==> src/rtl/keyboard_pkg.sv <==
// Shared types for the keyboard/speaker path: scheduler states, the silence
// divider and the slot-table entry layout.
package keyboard_pkg;

  localparam int NOTE_DIV_W = 22;
  localparam int CODE_W     = 9;

  localparam logic [NOTE_DIV_W-1:0] SILENCE = '0;

  typedef enum logic [1:0] {
    ST_IDLE,
    ST_PLAY,
    ST_GAP
  } state_e;

  // div is sized for the widest divider the keyboard path carries
  typedef struct packed {
    logic                  valid;
    logic [CODE_W-1:0]     code;
    logic [NOTE_DIV_W-1:0] div;
  } slot_t;

endpackage

==> src/rtl/note_scheduler_if.sv <==
// Press/release event channel from the key decoder into the note scheduler.
interface note_scheduler_if #(
  parameter int DIV_W = 22
);
  logic             evt_valid;
  logic             evt_press;
  logic [8:0]       evt_code;
  logic [DIV_W-1:0] evt_div;

  modport master (output evt_valid, output evt_press, output evt_code, output evt_div);
  modport slave  (input  evt_valid, input  evt_press, input  evt_code, input  evt_div);
endinterface

==> src/rtl/note_scheduler_slot_table.sv <==
// Held-note table: insert/release bookkeeping, occupancy count and the
// lowest-valid / circular next-valid selectors used by the scheduler FSM.
module slot_table
  import keyboard_pkg::*;
#(
  parameter  int NUM_SLOTS = 4,
  parameter  int DIV_W     = 22,
  localparam int IDX_W     = $clog2(NUM_SLOTS),
  localparam int ACT_W     = IDX_W + 1
) (
  input  logic                 clk,
  input  logic                 rst,
  note_scheduler_if.slave      evt,
  input  logic [IDX_W-1:0]     cur,
  output logic [NUM_SLOTS-1:0] valid,
  output logic [DIV_W-1:0]     div [NUM_SLOTS],
  output logic [ACT_W-1:0]     active_cnt,
  output logic [IDX_W-1:0]     lowest_idx,
  output logic [IDX_W-1:0]     next_idx,
  output logic                 drop
);

  slot_t            slot_q [NUM_SLOTS];
  slot_t            slot_d [NUM_SLOTS];
  logic             drop_q, drop_d;
  logic             hit, free_found;
  logic [IDX_W-1:0] hit_idx, free_idx, probe;

  // Descending scan so the lowest matching / free index wins
  always_comb begin
    hit        = 1'b0;
    hit_idx    = '0;
    free_found = 1'b0;
    free_idx   = '0;
    for (int i = NUM_SLOTS - 1; i >= 0; i--) begin
      if (slot_q[i].valid && (slot_q[i].code == evt.evt_code)) begin
        hit     = 1'b1;
        hit_idx = IDX_W'(i);
      end
      if (!slot_q[i].valid) begin
        free_found = 1'b1;
        free_idx   = IDX_W'(i);
      end
    end
  end

  always_comb begin
    slot_d = slot_q;
    drop_d = 1'b0;
    if (evt.evt_valid) begin
      if (evt.evt_press) begin
        if (!hit) begin
          if (free_found) begin
            slot_d[free_idx].valid = 1'b1;
            slot_d[free_idx].code  = evt.evt_code;
            slot_d[free_idx].div   = NOTE_DIV_W'(evt.evt_div);
          end else begin
            drop_d = 1'b1;
          end
        end
      end else if (hit) begin
        slot_d[hit_idx].valid = 1'b0;
      end
    end
  end

  always_comb begin
    for (int i = 0; i < NUM_SLOTS; i++) begin
      valid[i] = slot_q[i].valid;
      div[i]   = DIV_W'(slot_q[i].div);
    end
  end

  // Offset NUM_SLOTS truncates to cur itself, so a lone note is re-selected
  always_comb begin
    active_cnt = '0;
    lowest_idx = '0;
    next_idx   = cur;
    probe      = '0;
    for (int i = NUM_SLOTS - 1; i >= 0; i--) begin
      active_cnt = active_cnt + ACT_W'(slot_q[i].valid);
      if (slot_q[i].valid) lowest_idx = IDX_W'(i);
    end
    for (int k = NUM_SLOTS; k >= 1; k--) begin
      probe = cur + IDX_W'(k);
      if (slot_q[probe].valid) next_idx = probe;
    end
  end

  always_ff @(posedge clk or negedge rst) begin
    if (!rst) begin
      for (int i = 0; i < NUM_SLOTS; i++) slot_q[i] <= '0;
      drop_q <= 1'b0;
    end else begin
      slot_q <= slot_d;
      drop_q <= drop_d;
    end
  end

  assign drop = drop_q;

endmodule

==> src/rtl/note_scheduler.sv <==
// Round-robin arpeggiator: time-shares one speaker voice among the held notes,
// each sounding for DWELL cycles with GAP silent cycles between different notes.
module note_scheduler
  import keyboard_pkg::*;
#(
  parameter  int NUM_SLOTS = 4,
  parameter  int DWELL     = 5_000_000,
  parameter  int GAP       = 250_000,
  parameter  int DIV_W     = 22,
  localparam int IDX_W     = $clog2(NUM_SLOTS),
  localparam int ACT_W     = IDX_W + 1
) (
  input  logic              clk,
  input  logic              rst,
  note_scheduler_if.slave   evt,
  output logic [DIV_W-1:0]  note_div,
  output logic [ACT_W-1:0]  active_cnt,
  output logic [IDX_W-1:0]  cur_slot,
  output logic              drop
);

  localparam int CNT_MAX = (DWELL > GAP) ? DWELL : GAP;
  localparam int CNT_W   = (CNT_MAX > 1) ? $clog2(CNT_MAX) : 1;

  localparam logic [CNT_W-1:0] DWELL_LAST = CNT_W'(DWELL - 1);
  localparam logic [CNT_W-1:0] GAP_LAST   = CNT_W'(GAP - 1);
  localparam logic [DIV_W-1:0] MUTE       = DIV_W'(SILENCE);

  logic [NUM_SLOTS-1:0] valid;
  logic [DIV_W-1:0]     div [NUM_SLOTS];
  logic [IDX_W-1:0]     lowest_idx, next_idx;
  logic                 empty, single;

  state_e           state_q, state_d;
  logic [CNT_W-1:0] cnt_q, cnt_d;
  logic [IDX_W-1:0] cur_q, cur_d;
  logic [DIV_W-1:0] note_div_q, note_div_d;

  slot_table #(
    .NUM_SLOTS (NUM_SLOTS),
    .DIV_W     (DIV_W)
  ) u_slot_table (
    .clk        (clk),
    .rst        (rst),
    .evt        (evt),
    .cur        (cur_q),
    .valid      (valid),
    .div        (div),
    .active_cnt (active_cnt),
    .lowest_idx (lowest_idx),
    .next_idx   (next_idx),
    .drop       (drop)
  );

  assign empty  = (active_cnt == '0);
  assign single = (active_cnt == ACT_W'(1));

  // note_div is registered alongside the state, so it always matches state_q
  always_comb begin
    state_d    = state_q;
    cnt_d      = cnt_q;
    cur_d      = cur_q;
    note_div_d = MUTE;
    unique case (state_q)
      ST_IDLE: begin
        cnt_d = '0;
        if (!empty) begin
          state_d    = ST_PLAY;
          cur_d      = lowest_idx;
          note_div_d = div[lowest_idx];
        end
      end
      ST_PLAY: begin
        cnt_d      = cnt_q + 1'b1;
        note_div_d = div[cur_q];
        if (!valid[cur_q]) begin
          note_div_d = MUTE;
          cnt_d      = '0;
          state_d    = empty ? ST_IDLE : ST_GAP;
        end else if (cnt_q == DWELL_LAST) begin
          cnt_d = '0;
          if (!single) begin
            state_d    = ST_GAP;
            note_div_d = MUTE;
          end
        end
      end
      ST_GAP: begin
        cnt_d = cnt_q + 1'b1;
        if (empty) begin
          state_d = ST_IDLE;
          cnt_d   = '0;
        end else if (cnt_q == GAP_LAST) begin
          state_d    = ST_PLAY;
          cnt_d      = '0;
          cur_d      = next_idx;
          note_div_d = div[next_idx];
        end
      end
      default: state_d = ST_IDLE;
    endcase
  end

  always_ff @(posedge clk or negedge rst) begin
    if (!rst) begin
      state_q    <= ST_IDLE;
      cnt_q      <= '0;
      cur_q      <= '0;
      note_div_q <= MUTE;
    end else begin
      state_q    <= state_d;
      cnt_q      <= cnt_d;
      cur_q      <= cur_d;
      note_div_q <= note_div_d;
    end
  end

  assign note_div = note_div_q;
  assign cur_slot = cur_q;

endmodule

==> src/flat_wrapper.sv <==
// flat-port wrapper written by rule: the top's interface ports become plain ports
module note_scheduler_flat import keyboard_pkg::*;
#(
  parameter  int NUM_SLOTS = 4,
  parameter  int DWELL     = 5_000_000,
  parameter  int GAP       = 250_000,
  parameter  int DIV_W     = 22,
  localparam int IDX_W     = $clog2(NUM_SLOTS),
  localparam int ACT_W     = IDX_W + 1
)
  (clk, rst, note_div, active_cnt, cur_slot, drop, evt_evt_valid, evt_evt_press, evt_evt_code, evt_evt_div);
  note_scheduler_if #(.DIV_W(DIV_W)) evt_i ();
  input  logic clk;
  input  logic rst;
  output logic [DIV_W-1:0] note_div;
  output logic [ACT_W-1:0] active_cnt;
  output logic [IDX_W-1:0] cur_slot;
  output logic drop;
  input wire logic [$bits(evt_i.evt_valid)-1:0] evt_evt_valid;
  input wire logic [$bits(evt_i.evt_press)-1:0] evt_evt_press;
  input wire logic [$bits(evt_i.evt_code)-1:0] evt_evt_code;
  input wire logic [$bits(evt_i.evt_div)-1:0] evt_evt_div;
  assign evt_i.evt_valid = evt_evt_valid;
  assign evt_i.evt_press = evt_evt_press;
  assign evt_i.evt_code = evt_evt_code;
  assign evt_i.evt_div = evt_evt_div;
  note_scheduler #(.NUM_SLOTS(NUM_SLOTS), .DWELL(DWELL), .GAP(GAP), .DIV_W(DIV_W)) u_core (.clk(clk), .rst(rst), .evt(evt_i), .note_div(note_div), .active_cnt(active_cnt), .cur_slot(cur_slot), .drop(drop));
endmodule
==> config.mk <==
export PLATFORM = ihp-sg13g2
export DESIGN_NAME = note_scheduler_flat
export DESIGN_NICKNAME = d
export VERILOG_FILES = /design/src/rtl/keyboard_pkg.sv /design/src/rtl/note_scheduler_if.sv /design/src/rtl/note_scheduler_slot_table.sv /design/src/rtl/note_scheduler.sv /design/src/flat_wrapper.sv
export SDC_FILE = /design/constraint.sdc
export NUM_CORES = 1
export LEC_CHECK = 0
export ABC_AREA = 0
export BUFFER_PORTS_ARGS = -buffer_cell sg13g2_buf_2
export CAP_MARGIN = 10
export CORE_AREA = 25 25 252 255
export CTS_CLUSTER_SIZE = 6
export DETAILED_ROUTE_END_ITERATION = 16
export DIE_AREA = 0 0 277 280
export GPL_ROUTABILITY_DRIVEN = 0
export GPL_TIMING_DRIVEN = 0
export PLACE_DENSITY = 0.58
export SETUP_SLACK_MARGIN = 0.2
export SLEW_MARGIN = 40
export SYNTH_ARGS = -nofsm -noshare
export SYNTH_HDL_FRONTEND = slang
export SYNTH_SLANG_ARGS = --single-unit
==> constraint.sdc <==
create_clock -name clk -period 1.95 [get_ports clk]
set_clock_uncertainty 0.2 [all_clocks]
set_input_delay 0.195 -clock clk [delete_from_list [all_inputs] [get_ports clk]]
set_output_delay 0.195 -clock clk [all_outputs]
set_load 0.02 [all_outputs]
==> ihp-sg13g2_excerpts/config.mk <==
# From ihp-sg13g2/config.mk (excerpt)
# The design's config.mk overrides what is set with ?=.
export DONT_USE_CELLS += \
sg13g2_lgcp_1 \
sg13g2_sighold \
sg13g2_slgcp_1 \
sg13g2_dfrbp_2
export IO_PLACER_V ?= Metal2
export IO_PLACER_H ?= Metal3
export CORE_MARGIN ?= 17.5
export PLACE_DENSITY ?= 0.65
export MIN_ROUTING_LAYER    ?= Metal2
export MAX_ROUTING_LAYER    ?= Metal5
==> ihp-sg13g2_excerpts/tech.lef <==
# From ihp-sg13g2/lef/sg13g2_tech.lef (excerpt)
LAYER Metal2
  TYPE ROUTING ;
  DIRECTION VERTICAL ;
  PITCH 0.48 ;
  WIDTH 0.20 ;
END Metal2
LAYER Metal3
  TYPE ROUTING ;
  DIRECTION HORIZONTAL ;
  PITCH 0.42 ;
  WIDTH 0.20 ;
END Metal3
LAYER Metal4
  TYPE ROUTING ;
  DIRECTION VERTICAL ;
  PITCH 0.48 ;
  WIDTH 0.20 ;
END Metal4
LAYER Metal5
  TYPE ROUTING ;
  DIRECTION HORIZONTAL ;
  PITCH 0.42 ;
  WIDTH 0.20 ;
END Metal5
# From ihp-sg13g2/lef/sg13g2_stdcell.lef (excerpt)
SITE CoreSite
  CLASS CORE ;
  SIZE 0.48 BY 3.78 ;
END CoreSite
==> ihp-sg13g2_excerpts/setRC.tcl <==
# From ihp-sg13g2/setRC.tcl (excerpt)
# Resistance in kohm and capacitance in pF, per um of wire. Final timing uses extracted values instead.
set_layer_rc -layer Metal2 -resistance 2.53519E-03 -capacitance 1.69121E-04
set_layer_rc -layer Metal3 -resistance 1.54329E-03 -capacitance 1.82832E-04
set_layer_rc -layer Metal4 -resistance 6.31424E-04 -capacitance 1.66454E-04
set_layer_rc -layer Metal5 -resistance 6.84051E-04 -capacitance 8.57431E-05
set_wire_rc -signal -resistance 2.07259E-03 -capacitance 1.73072E-04
set_wire_rc -clock -resistance 2.48603E-03 -capacitance 1.44812E-04
==> ihp-sg13g2_excerpts/cells.lib <==
/* An excerpt, not the whole library; the values are those that the flow read. It holds, for a
   selection of cell families, the type with the most instances after synthesis of the first run. It
   also covers part of the worst setup path after layout of the first run. Delay tables are given
   for some arcs of that path. Other cells, attributes and tables are omitted. */
/* ihp-sg13g2/lib/sg13g2_stdcell_typ_1p20V_25C.lib */
library (sg13g2_stdcell_typ_1p20V_25C) {
  delay_model : table_lookup;
  capacitive_load_unit (1,pf);
  leakage_power_unit : "1pW";
  time_unit : "1ns";
  voltage_unit : "1V";
  nom_temperature : 25;
  nom_voltage : 1.2;
  operating_conditions (sg13g2_stdcell_typ_1p20V_25C) {
    process : 1;
    temperature : 25;
    voltage : 1.2;
  }
  lu_table_template (TIMING_DELAY_7x7ds1) {
    variable_1 : input_net_transition;
    variable_2 : total_output_net_capacitance;
  }
  cell (sg13g2_and4_1) {
    area : 14.5152;
    pin (X) {
      direction : "output";
      function : "(A*B*C*D)";
      max_capacitance : 0.3;
      timing () {
        related_pin : "C";
        timing_sense : positive_unate;
        timing_type : combinational;
        cell_rise (TIMING_DELAY_7x7ds1) {
          index_1 ("0.0186, 0.0966, 0.174, 0.3294, 0.6408, 1.263, 2.5074");
          index_2 ("0.001, 0.0234, 0.039, 0.0648, 0.108, 0.18, 0.3");
          values ( \
            "0.135677, 0.218892, 0.264012, 0.336482, 0.456441, 0.65585, 0.988265", \
            "0.163985, 0.247489, 0.292928, 0.36531, 0.48539, 0.684994, 1.01794", \
            "0.185561, 0.270213, 0.315775, 0.388469, 0.508559, 0.708161, 1.04128", \
            "0.219531, 0.307341, 0.353256, 0.42628, 0.546785, 0.74646, 1.07889", \
            "0.270197, 0.363509, 0.410133, 0.483019, 0.603446, 0.803371, 1.13614", \
            "0.337828, 0.445484, 0.495133, 0.56716, 0.688023, 0.887675, 1.21953", \
            "0.431613, 0.562597, 0.6174, 0.694354, 0.817206, 1.01706, 1.35046" \
          );
        }
      }
    }
    pin (A) {
      direction : "input";
      capacitance : 0.00236977;
    }
    pin (B) {
      direction : "input";
      capacitance : 0.00249579;
    }
    pin (C) {
      direction : "input";
      capacitance : 0.00249119;
    }
    pin (D) {
      direction : "input";
      capacitance : 0.00249915;
    }
  }
  cell (sg13g2_dfrbpq_1) {
    area : 48.9888;
    cell_leakage_power : 510.516;
    pin (Q) {
      direction : "output";
      function : "IQ";
      max_capacitance : 0.3;
    }
    pin (CLK) {
      direction : "input";
      capacitance : 0.00276968;
    }
    pin (D) {
      direction : "input";
      capacitance : 0.00141962;
    }
    pin (RESET_B) {
      direction : "input";
      capacitance : 0.00508666;
    }
    ff (IQ,IQN) {
      clear : "RESET_B'";
      clocked_on : "CLK";
      next_state : "D";
    }
  }
  cell (sg13g2_mux2_1) {
    area : 18.144;
    cell_leakage_power : 246.339;
    pin (X) {
      direction : "output";
      function : "(!S*A0)+(S*A1)";
      max_capacitance : 0.3;
    }
    pin (A0) {
      direction : "input";
      capacitance : 0.00278055;
    }
    pin (A1) {
      direction : "input";
      capacitance : 0.00288461;
    }
    pin (S) {
      direction : "input";
      capacitance : 0.00505031;
    }
  }
  cell (sg13g2_nand2_1) {
    area : 7.2576;
    cell_leakage_power : 81.2456;
    pin (Y) {
      direction : "output";
      function : "!(A*B)";
      max_capacitance : 0.3;
    }
    pin (A) {
      direction : "input";
      capacitance : 0.00288593;
    }
    pin (B) {
      direction : "input";
      capacitance : 0.00297812;
    }
  }
  cell (sg13g2_nor3_2) {
    area : 16.3296;
    pin (Y) {
      direction : "output";
      function : "!(A+B+C)";
      max_capacitance : 0.6;
      timing () {
        related_pin : "B";
        timing_sense : negative_unate;
        timing_type : combinational;
        cell_fall (TIMING_DELAY_7x7ds1) {
          index_1 ("0.0186, 0.0966, 0.174, 0.3294, 0.6408, 1.263, 2.5074");
          index_2 ("0.001, 0.0468, 0.078, 0.1296, 0.216, 0.36, 0.6");
          values ( \
            "0.0259962, 0.0790378, 0.113762, 0.17102, 0.266748, 0.426286, 0.691721", \
            "0.0530125, 0.125909, 0.163097, 0.221231, 0.31699, 0.476251, 0.741871", \
            "0.0680966, 0.161696, 0.204908, 0.267986, 0.366034, 0.525532, 0.790942", \
            "0.0881933, 0.215769, 0.270692, 0.346734, 0.456017, 0.622074, 0.888127", \
            "0.114491, 0.29494, 0.369911, 0.469664, 0.605966, 0.797728, 1.08146", \
            "0.145572, 0.404709, 0.511301, 0.648765, 0.833928, 1.07817, 1.41653", \
            "0.178473, 0.542892, 0.699736, 0.90064, 1.15677, 1.49532, 1.93762" \
          );
        }
      }
    }
    pin (A) {
      direction : "input";
      capacitance : 0.00575969;
    }
    pin (B) {
      direction : "input";
      capacitance : 0.0057518;
    }
    pin (C) {
      direction : "input";
      capacitance : 0.00557185;
    }
  }
}
; ---- Yosys cells after proc, flatten, opt, wreduce, memory -nomap -nowiden
; Index checks and enable logic that the tools add are counted.
[word_totals]
ff_bits = 178
latch_bits = 0
ram_bits = 0
rom_bits = 0
in_bits = 35
out_inout_bits = 28
word_cells = 161
n_memories = 0
[classes]
add_sub_neg = 7
n_mul = 0
div = 0
n_lt_le_gt_ge = 11
eq_ne = 16
shift = 0
n_mux = 87
n_bitwise = 8
n_reduce_logical = 15
[op_table]
columns = cell, n
row1 = $bwmux 128, 4
row2 = $mux 128, 4
row3 = $mux 22, 13
row4 = $demux 32 s2, 4
row5 = $mux 32, 8
row6 = $bmux 32 s2, 3
row7 = $bmux 22 s2, 3
row8 = $mux 23, 4
row9 = $pmux 23 s3, 1
row10 = $pmux 22 s3, 1
row11 = $mux 2, 25
row12 = $eq 9x9->1, 4
row13 = $mux 31, 1
row14 = $ge 3x3->1 const B, 8
row15 = $not 2->3, 8
row16 = $add 23x1->23 const B, 1
row17 = $eq 23x18->1 const B, 1
row18 = $eq 23x23->1 const B, 1
row19 = $mux 1, 13
row20 = $reduce_and 4->1, 3
row21 = $logic_and 1x1->1, 6
row22 = $lt 3x1->1 const B, 2
row23 = $ne 2x2->1 const B, 3
row24 = $ne 3x3->1 const B, 2
row25 = 18 further kinds, 21

; ---- Logic depth before layout (Yosys ltp)
; Gate-level depths: netlist of the first run.
[depth]
ltp_word = 15
depth_mapped = 10

; ---- By module
; From an unflattened synthesis of the first run, not the netlist that was laid out.
[unflattened]
cells_unflattened = 827
area_unflattened_um2 = 18440.5
[modules_own_cells]
columns = mod, instances, cells_each, area_each_um2
row1 = slot_table, 1, 472, 11120.3
row2 = note_scheduler, 1, 355, 7320.2

; ---- Worst setup path before layout of the first run
; Ideal clock, no wire load.
[synth_path]
kind = register to register
startpoint = register u_core.cur_q[0] (netlist: u_core.cur_slot[0])
endpoint = register u_core.note_div_q[10] (netlist: u_core.note_div[10])
setup_ps = 119
arrival_ps = 1296
required_ps = 1631
setup_slack_ps = 335
path_stages_with_launch = 8
path_buffers = 3
path_cell_list = dfrbpq_1 > buf_4 > a22oi_1 > o21ai_1 > buf_2 > buf_2 > mux4_1 > a21o_1
[synth_via]
elab_chain_cells = 15
[synth_rtl]
columns = element, line
row1 = start: declaration, note_scheduler.sv:36  ; logic [IDX_W-1:0] cur_q, cur_d;
row2 = start signal: assignment, note_scheduler.sv:113  ; cur_q <= cur_d;
row3 = $add 2x2->2, note_scheduler_slot_table.sv:85  ; probe = cur + IDX_W'(k);
row4 = $not 2->3 (implied by the code), note_scheduler_slot_table.sv:86  ; if (slot_q[probe].valid) next_idx = probe;
row5 = $bmux 32 s2, note_scheduler_slot_table.sv:86
row6 = $mux 32 (implied by the code) (2 in series), note_scheduler_slot_table.sv:86
row7 = $mux 2 (3 in series), note_scheduler_slot_table.sv:86
row8 = $not 2->3 (implied by the code), note_scheduler.sv:97  ; note_div_d = div[next_idx];
row9 = $bmux 22 s2, note_scheduler.sv:97
row10 = $mux 22 (implied by the code) (2 in series), note_scheduler.sv:97
row11 = $mux 22, note_scheduler.sv:93  ; end else if (cnt_q == GAP_LAST) begin
row12 = $mux 22, note_scheduler.sv:90  ; if (empty) begin
row13 = $pmux 22 s3 (*), note_scheduler.sv:64  ; unique case (state_q)
row14 = via u_core.note_div_d[10], note_scheduler.sv:37  ; logic [DIV_W-1:0] note_div_q, note_div_d;
row15 = end signal: assignment, note_scheduler.sv:114  ; note_div_q <= note_div_d;
row16 = end: declaration, note_scheduler.sv:37
; Mark *: on every way through the listed nets, which the timed path passes. The rest lies on a longest branch. The select of a mux whose other input is x is not followed.
; A chain may end at the register's enable or synchronous reset.

; ---- Final worst setup path of the first run
[layout_path]
startpoint = register u_core.u_slot_table.slot_q[123] (netlist bit)
endpoint = register u_core.u_slot_table.slot_q (netlist bit u_core.u_slot_table.div[82])
[layout_via]
elab_chain_cells = 8
[layout_rtl]
columns = element, line
row1 = start: declaration, note_scheduler_slot_table.sv:23  ; slot_t slot_q [NUM_SLOTS];
row2 = start signal: assignment, note_scheduler_slot_table.sv:95  ; slot_q <= slot_d;
row3 = $eq 9x9->1 (*), note_scheduler_slot_table.sv:36  ; if (slot_q[i].valid && (slot_q[i].code == evt.evt_code)) begin
row4 = $logic_and 1x1->1 (*), note_scheduler_slot_table.sv:36
row5 = $mux 2, note_scheduler_slot_table.sv:36
row6 = $not 2->3 (implied by the code), note_scheduler_slot_table.sv:62  ; slot_d[hit_idx].valid = 1'b0;
row7 = $demux 32 s2, note_scheduler_slot_table.sv:62
row8 = $bwmux 128, note_scheduler_slot_table.sv:62
row9 = $mux 128, note_scheduler_slot_table.sv:61  ; end else if (hit) begin
row10 = $mux 128, note_scheduler_slot_table.sv:51  ; if (evt.evt_press) begin
; Mark *: on every way between the ends. The rest lies on a longest branch, timed or not. The select of a mux whose other input is x is not followed.

; ---- The excerpt's cells in the synthesized netlist of the first run
[synth_cells_by_type]
columns = lib_cell, n, total_area_um2
row1 = dfrbpq_1, 178, 8720.0
row2 = mux2_1, 128, 2322.4
row3 = nand2_1, 39, 283.0
row4 = nor3_2, 5, 81.6
row5 = and4_1, 4, 58.1
row6 = other types (30), 401, 6364.7
row7 = total, 755, 17829.9

; ---- Slew, load and delay along the final worst setup path of the first run
; Loads are pin plus wire capacitance. Wire resistance can move a delay away from a plain table lookup.
[layout_launch]
kind = register to register
launch_clock_arrival_ns = 0.3739
[layout_arcs]
columns = lib_cell, pins, edge_in_out, wire_delay_in_ns, in_slew_ns, fanout, output_load_pF, arc_delay_ns, out_arrival_ns
row1 = dfrbpq_1, CLK -> Q, rise -> fall, 0.0000, 0.0275, 2, 0.0115, 0.1843, 0.5582
row2 = xor2_1, B -> X, fall -> fall, 0.0002, 0.0438, 1, 0.0078, 0.1096, 0.6680
row3 = nor4_2, A -> Y, fall -> rise, 0.0001, 0.0683, 1, 0.0105, 0.1844, 0.8524
row4 = and4_1, C -> X, rise -> rise, 0.0002, 0.1481, 1, 0.0037, 0.1885, 1.0412
row5 = buf_2, A -> X, rise -> rise, 0.0000, 0.0421, 2, 0.0098, 0.0809, 1.1221
row6 = nor3_2, B -> Y, rise -> fall, 0.0001, 0.0319, 5, 0.0213, 0.0554, 1.1776
row7 = nand3b_1, C -> Y, fall -> rise, 0.0004, 0.0558, 1, 0.0054, 0.0602, 1.2382
row8 = buf_4, A -> X, rise -> rise, 0.0001, 0.0493, 5, 0.0558, 0.1317, 1.3699
row9 = buf_8, A -> X, rise -> rise, 0.0007, 0.0706, 3, 0.0339, 0.0938, 1.4644
row10 = buf_4, A -> X, rise -> rise, 0.0006, 0.0315, 8, 0.0772, 0.1390, 1.6041
row11 = mux2_1, S -> X, rise -> fall, 0.0024, 0.0916, 1, 0.0065, 0.1860, 1.7925
[layout_capture]
arrival_ns = 1.7926
required_ns = 2.0079
setup_slack_ns = 0.2153

==> impl_metrics.env, run 1 <==
export IMPL_place_port_buffers=53
export IMPL_numCtsBuffers=49
export IMPL_hold_viol=0
export IMPL_core_um2=51400
export IMPL_max_slew_worst_pin_slew_ps=287
export IMPL_worst_slack_ps=215
export IMPL_cts_max_level=5
export IMPL_r2r_slack_ps=220
export IMPL_grt_overflow_total=0
export IMPL_postSynthCellCount=755
export IMPL_dieArea_um2=77600
export IMPL_ys_top_cells_by_count="dfrbpq_1, mux2_1, mux4_1"
export IMPL_max_cap_viol_count=0
export IMPL_crit_fanout=8
export IMPL_hold_class="primary input to flip-flop"
export IMPL_endpoint_kind="flip-flop"
export IMPL_synth_top_area_cell="dfrbpq_1"
export IMPL_fillers=2918
export IMPL_relSlewSlack_pct=88.6
export IMPL_whs_path_depth=5
export IMPL_pre_cts_slack_ps=-359
export IMPL_grt_antenna_before_repair=0
export IMPL_crit_slowest_cell="and4_1"
export IMPL_min_period_ps=1730
export IMPL_drt_wl_total_um=37700
export IMPL_metal3_length_um=17100
export IMPL_syn_to_final_growth_pct=26.0
export IMPL_yosysMostFrequentCell="dfrbpq_1"
export IMPL_p_per_area_nw_per_um2=677
export IMPL_drtIter0Drc=369
export IMPL_ys_flop_type="dfrbpq_1"
export IMPL_grt_pass1_wl_um=55400
export IMPL_drv_slew=0
export IMPL_wl_metal2_um=19800
export IMPL_ys_types=35
export IMPL_fin_util_pct=43.7
export IMPL_synth_top_cell_area_share_pct=48.9
export IMPL_die_w_um=277
export IMPL_wire_per_inst_um=36.9
export IMPL_ir_worst_vdd_uv=12300
export IMPL_synth_area_um2=17800
export IMPL_worst_path_buf_inv=4
export IMPL_track_usage_pct=6.31
export IMPL_tapCellCount=0
export IMPL_path_cells="xor2_1 > nor4_2 > and4_1 > buf_2 > nor3_2 > nand3b_1 > buf_4 > buf_8 > buf_4 > mux2_1"
export IMPL_cts_tree="done"
export IMPL_multiInputGateArea_um2=8220
export IMPL_ys_ff_latch=178
export IMPL_rows=60
export IMPL_io_pins=63
export IMPL_r2r_start="u_core.u_slot_table.slot_q[123]"
export IMPL_rr_endpoint="u_core.u_slot_table.div[82]"
export IMPL_final_antenna_net_count=0
export IMPL_holdPathEnd="u_core.u_slot_table.valid[3]"
export IMPL_initial_core_util_pct=34.7
export IMPL_vias=6842
export IMPL_synth_nets=790
export IMPL_grt_pass1_vias=7327
export IMPL_layout_nets=1047
export IMPL_ys_warn_count=1
export IMPL_n_antenna_cell=0
export IMPL_cts_root_buffer="buf_8"
export IMPL_top_layer="Metal4"
export IMPL_clk_path_buf_depth=3
export IMPL_cts_sinks=178
export IMPL_drv_fanout=1
export IMPL_setup_viol=0
export IMPL_violations="max-fanout violations"
export IMPL_run_status="finished with violations"
export IMPL_die_y_um=280
export IMPL_crit_type="flip-flop to flip-flop"
export IMPL_rr_worst_depth=10
export IMPL_cts_clk_slew_worst_paths_ps=30
export IMPL_crit_arrival_ps=1790
export IMPL_p_leak_uw=2.00
export IMPL_avgViaCountPerCell=6.68
export IMPL_ys_seq_area_share_pct=48.9
export IMPL_route_metal4_wl_um=816
export IMPL_path_common_cell="buf_4"
export IMPL_register_area_um2=8730
export IMPL_startpoint_type="flip-flop"
export IMPL_grt_max_degree=17
export IMPL_finalCritPeriodShare_pct=89.0
export IMPL_drive_above_1_share_pct=25.3
export IMPL_place_hpwl_um=26200
export IMPL_syn_area_per_cell_um2=23.6
export IMPL_drc=0
export IMPL_hold_start="evt_evt_code[3]"
export IMPL_fmax_mhz=576
export IMPL_clkLatencyLatePin_ps=380
export IMPL_grt_setup_unrepaired="yes"
export IMPL_drtPass1Iterations=4
export IMPL_cp_slowest_stage_delay_ps=190
export IMPL_crit_family="simple AND/OR/NAND/NOR gates"
export IMPL_critical_path_required_ps=2010
export IMPL_setup_tns_ps=0
export IMPL_synthTopCellsByArea="dfrbpq_1, mux4_1, mux2_1"
power by group:
group / internal [uW] / switching (uW)
clock network: 2460 / 1230
registers: 6350 / 488
logic: 2810 / 1870
cell usage in the layout, fill, tap and decap left out, types with 2 or more instances in the layout:
cell,instances
nor2_1,23
buf_4,34
nor4_2,5
a21oi_2,2
inv_1,21
and2_1,6
o21ai_1,29
nand3_1,33
and3_1,3
buf_16,33
dfrbpq_2,3
buf_2,89
dlygate4sd3_1,33
a22oi_1,5
nor2b_1,3
a21oi_1,3
and4_1,4
xnor2_1,26
nor4_1,5
xor2_1,35
nor3_1,4
nor2b_2,2
nand4_1,16
buf_8,66
nor2_2,12
dfrbpq_1,175
nand2_1,38
nor3_2,7
mux2_1,128
nand3b_1,2
mux4_1,67
buf_1,68
nand2b_1,6
a21o_1,27
or2_1,3
what timing repair did:
action,4_1_cts,5_1_grt
setup buffers,17,30
resized for setup,90,76
endpoints found under the setup margin,138,139
hold buffers,33,0
endpoints found under the hold margin,125,0
pin swaps,13,28
logic make-up after synthesis:
| family | after synthesis | share of synthesized area (%) |
|---|---|---|
| compound gates | 66 | 3.96 |
| xor+xnor | 61 | 4.97 |
| buf+inv | 77 | 5.55 |
| flops | 178 | 48.9 |
| mux | 195 | 27.3 |
| simple gates | 178 | 9.28 |
per-layer routing:
metal   up-vias  track usage (%)
Metal3      115             10.4
Metal2     3217             15.4
Metal1     3510                -
Metal5        -                0
Metal4        0                0
tightest hold or removal path, stage by stage:
cell	delay (ps)
buf_4	80
xnor2_1	70
and4_1	100
nand3b_1	60
a21o_1	110
metrics by stage:
step	area [um2]	total power [uW]	hold WS, ps	cells
after floorplan	17800	9950	92.0	755
after global placement	18300	10900	117	808
after detailed placement	18800	11100	118	881
after CTS	21500	15000	52.1	994
after global routing	22500	15800	91.1	1024
final	22500	15200	103	1024
area by class of cell:
| class | count | area share, % |
|---|---|---|
| sequential | 178 | 38.8 |
| multi-input combinational | 500 | 36.6 |
| timing repair buffer | 206 | 11.8 |
| clock buffer | 49 | 6.69 |
| buffer | 68 | 5.51 |
| clock inverter | 14 | 0.339 |
| inverter | 9 | 0.250 |
how the worst max path moves through the flow:
| stage | start | to | slack, ps | depth (start not counted) |
|---|---|---|---|---|
| 2_1_floorplan | u_core.cur_slot[0] | u_core.note_div[10] | 340 | 7 |
| 3_5_place_dp | u_core.cur_slot[0] | u_core.note_div[3] | -360 | 9 |
| 5_1_grt | u_core.u_slot_table.slot_q[118] | u_core.u_slot_table.div[38] | 90 | 10 |
| 4_1_cts | u_core.cnt_q[0] | u_core.note_div[8] | 190 | 11 |
| 3_3_place_gp | rst | u_core.cnt_q[6] | -990 | 1 |
| 6_report | u_core.u_slot_table.slot_q[123] | u_core.u_slot_table.div[82] | 220 | 10 |
sequential cells by signal (all words and copies together), names as in the netlist:
name and flops:
u_core.state_q 2, u_core.u_slot_table.drop 1, u_core.u_slot_table.div 88, u_core.note_div 22, u_core.cnt_q 23, u_core.u_slot_table.slot_q 36
u_core.cur_slot 2, u_core.u_slot_table.valid 4
(Power assumes the default switching activity.)
==> run 2: changes to the inputs <==
ABC_AREA = 1   (was 0)
CORE_AREA = 25 25 270 273   (was 25 25 252 255)
DIE_AREA = 0 0 295 298   (was 0 0 277 280)
==> run 2 against run 1 <==
- hold slack got worse by 84 ps
- utilization up 3.6 points
- setup slack got worse by 260 ps
- final area increased by 27%
- sequential share of layout area shrank 8.1 points
- combinational power up 100%
- critical path depth increased by 8
- synthesized cell count increased by 100%
- fmax fell by 13%
- critical endpoint is now u_core.note_div[19]
- wire length is 69% higher
- the flow finishes with violations (max-fanout violations, negative setup slack)
- flip-flop and latch count unchanged
- area after synthesis increased by 16%
==> impl_metrics.env, run 2 <==
export IMPL_p_leak_uw=2.22
export IMPL_drt_wl_total_um=63700
export IMPL_place_port_buffers=56
export IMPL_finalCritPeriodShare_pct=102
export IMPL_numCtsBuffers=49
export IMPL_p_comb_share_pct=47.1
export IMPL_cts_clk_slew_worst_paths_ps=30
export IMPL_placed_cell_area_um2=22100
export IMPL_cts_root_buffer="buf_8"
export IMPL_track_usage_pct=9.13
export IMPL_relSlewSlack_pct=87.8
export IMPL_core_um2=60000
export IMPL_ys_flop_type="dfrbpq_1"
export IMPL_hold_viol=0
export IMPL_layout_nets=1906
export IMPL_register_area_um2=8740
export IMPL_max_cap_viol_count=0
export IMPL_design_area_um2=28400
export IMPL_syn_area_per_cell_um2=13.7
export IMPL_grt_antenna_before_repair=0
export IMPL_synthTopCellsByArea="dfrbpq_1, nand2_1, nand3_1"
export IMPL_synth_top_area_cell="dfrbpq_1"
export IMPL_netSwitchingFraction_pct=34.1
export IMPL_p_per_area_nw_per_um2=707
export IMPL_path_cells="buf_8 > buf_16 > xnor2_1 > buf_1 > a21oi_2 > nor2_2 > nand2_2 > nand2_2 > buf_8 > buf_16 > nand2_2 > buf_1 > buf_2 > nand2b_1 > nand3_1 > nand2_1 > nand2_1 > nand2_2"
export IMPL_grt_pass1_wl_um=90700
export IMPL_path_common_cell="nand2_2"
export IMPL_final_antenna_net_count=0
export IMPL_worst_slack_ps=-44.8
export IMPL_rows=65
export IMPL_postSynthCellCount=1508
export IMPL_drtIter0Drc=953
export IMPL_clock_power_share_pct=18.7
export IMPL_p_seq_share_pct=34.2
export IMPL_largest_reg_flops=88
export IMPL_setup_viol=2
export IMPL_p_int_uw=13300
export IMPL_final_common_cell="nand2_1"
export IMPL_cts_sinks=178
export IMPL_grt_max_degree=17
export IMPL_crit_type="flip-flop to flip-flop"
export IMPL_die_y_um=298
export IMPL_syn_to_final_growth_pct=37.3
export IMPL_endpoint_kind="flip-flop"
export IMPL_crit_fanout=5
export IMPL_n_antenna_cell=0
export IMPL_fin_cells=1883
export IMPL_startpoint_type="flip-flop"
export IMPL_ys_seq_area_share_pct=42.1
export IMPL_synth_nets=1543
export IMPL_crit_slowest_cell="dfrbpq_2"
export IMPL_dpl_cell_count=1691
export IMPL_violations="max-fanout violations, negative setup slack"
export IMPL_yosysMostFrequentCell="nand2_1"
export IMPL_initial_core_util_pct=34.5
export IMPL_drv_fanout=1
export IMPL_min_period_ps=1990
export IMPL_tapCellCount=0
export IMPL_rr_worst_depth=18
export IMPL_fillers=3498
export IMPL_vias=12500
export IMPL_grt_setup_unrepaired="yes"
export IMPL_fmax_mhz=501
export IMPL_crit_arrival_ps=2050
export IMPL_wire_per_inst_um=33.8
export IMPL_die_w_um=295
export IMPL_ys_ff_latch=178
export IMPL_ys_warn_count=1
export IMPL_ys_types=31
export IMPL_critical_path_required_ps=2010
export IMPL_multiInputGateArea_um2=10700
export IMPL_avgViaCountPerCell=6.62
export IMPL_hold_class="primary input to flip-flop"
export IMPL_run_status="finished with violations"
export IMPL_place_hpwl_um=46400
export IMPL_drc=0
export IMPL_io_pins=63
export IMPL_ir_worst_vdd_uv=35300
export IMPL_cts_max_level=5
export IMPL_max_slew_worst_pin_slew_ps=306
export IMPL_grt_pass1_vias=11900
export IMPL_synth_top_cell_area_share_pct=42.1
export IMPL_layout_common_cells="nand2_1, nand3_1, nand2_2"
export IMPL_pre_cts_slack_ps=-689
export IMPL_clkLatencyLatePin_ps=380
export IMPL_clk_path_buf_depth=3
export IMPL_power_uw=20100
export IMPL_synth_area_um2=20700
export IMPL_drive_above_1_share_pct=29.8
export IMPL_cp_slowest_stage_delay_ps=190
export IMPL_switchingPower_uw=6850
export IMPL_whs_path_depth=4
export IMPL_dieArea_um2=87900
export IMPL_drtPass1Iterations=5
export IMPL_grt_overflow_total=0
export IMPL_drv_slew=0
export IMPL_setup_tns_ps=-50.1
export IMPL_cts_tree="done"
export IMPL_ys_top_cells_by_count="nand2_1, nand3_1, dfrbpq_1"
## run 2: critical path: cells and delay by family, from the launching register on
| family | cells | cell delay (ps) |
|---|---|---|
| AND/OR/NAND/NOR | 9 | 690 |
| buffers and inverters | 7 | 610 |
| flip-flops | 1 | 190 |
| XOR/XNOR | 1 | 140 |
| AO/OA/AOI/OAI | 1 | 40 |
## run 2: final cells by class
type | instances | share of cell area [%]
Buffer | 107 | 7.15
Inverter | 83 | 1.95
Sequential cell | 178 | 30.7
Clock inverter | 14 | 0.268
Clock buffer | 49 | 5.29
Timing Repair Buffer | 312 | 17.1
Multi-Input combinational cell | 1140 | 37.5
## run 2: cell families after synthesis
group / Yosys count / synth area share, %
XOR/XNOR: 30 / 2.10
AND/OR/NAND/NOR: 911 / 36.9
flip-flops: 178 / 42.1
buffers and inverters: 190 / 9.30
AO/OA/AOI/OAI: 199 / 9.58
## run 2: timing repair
item,4_1_cts,5_1_grt
endpoints found under the setup margin,161,161
hold endpoints to repair,111,0
hold buffers,33,0
resized for setup,230,243
setup buffers,56,40
pin swaps,39,64
## run 2: path summary, 6_finish.rpt
| check | start | end | slack [ps] |
|---|---|---|---|
| worst max-delay path | u_core.cur_slot[1] | u_core.note_div[19] | -40 |
| worst min-delay path | evt_evt_code[7] | u_core.u_slot_table.slot_q[125] | 20 |
| worst max register to register | u_core.cur_slot[1] | u_core.note_div[19] | -40 |
| min in group asynchronous | rst | u_core.u_slot_table.valid[1] | 230 |
| max in group asynchronous | rst | u_core.note_div[12] | 570 |
| worst min register to register | u_core.u_slot_table.slot_q[87] | u_core.u_slot_table.slot_q[87] | 90 |
## run 2: power by group through the flow
stage	clock network [uW]	logic [uW]	registers, uW
6_report	3750	9480	6880
3_3_place_gp	0	5870	6890
3_5_place_dp	0	6410	6860
4_1_cts	3760	8310	6840
2_1_floorplan	0	3990	6790
5_1_grt	3940	10000	6940
## run 2: metrics by stage
step | util (%) | hold WS [ps]
floorplan | - | 65.6
global placement | 35.3 | 78.3
detailed placement | 36.9 | 80.4
CTS | 43.8 | 5.93
global route | 47.4 | 22.8
finish | 47.4 | 18.9
## run 2: per-layer routing
metal	wire length [um]	global-route usage [%]
Metal5	574	0
Metal4	5510	0.664
Metal3	27800	15.0
Metal2	29800	21.5
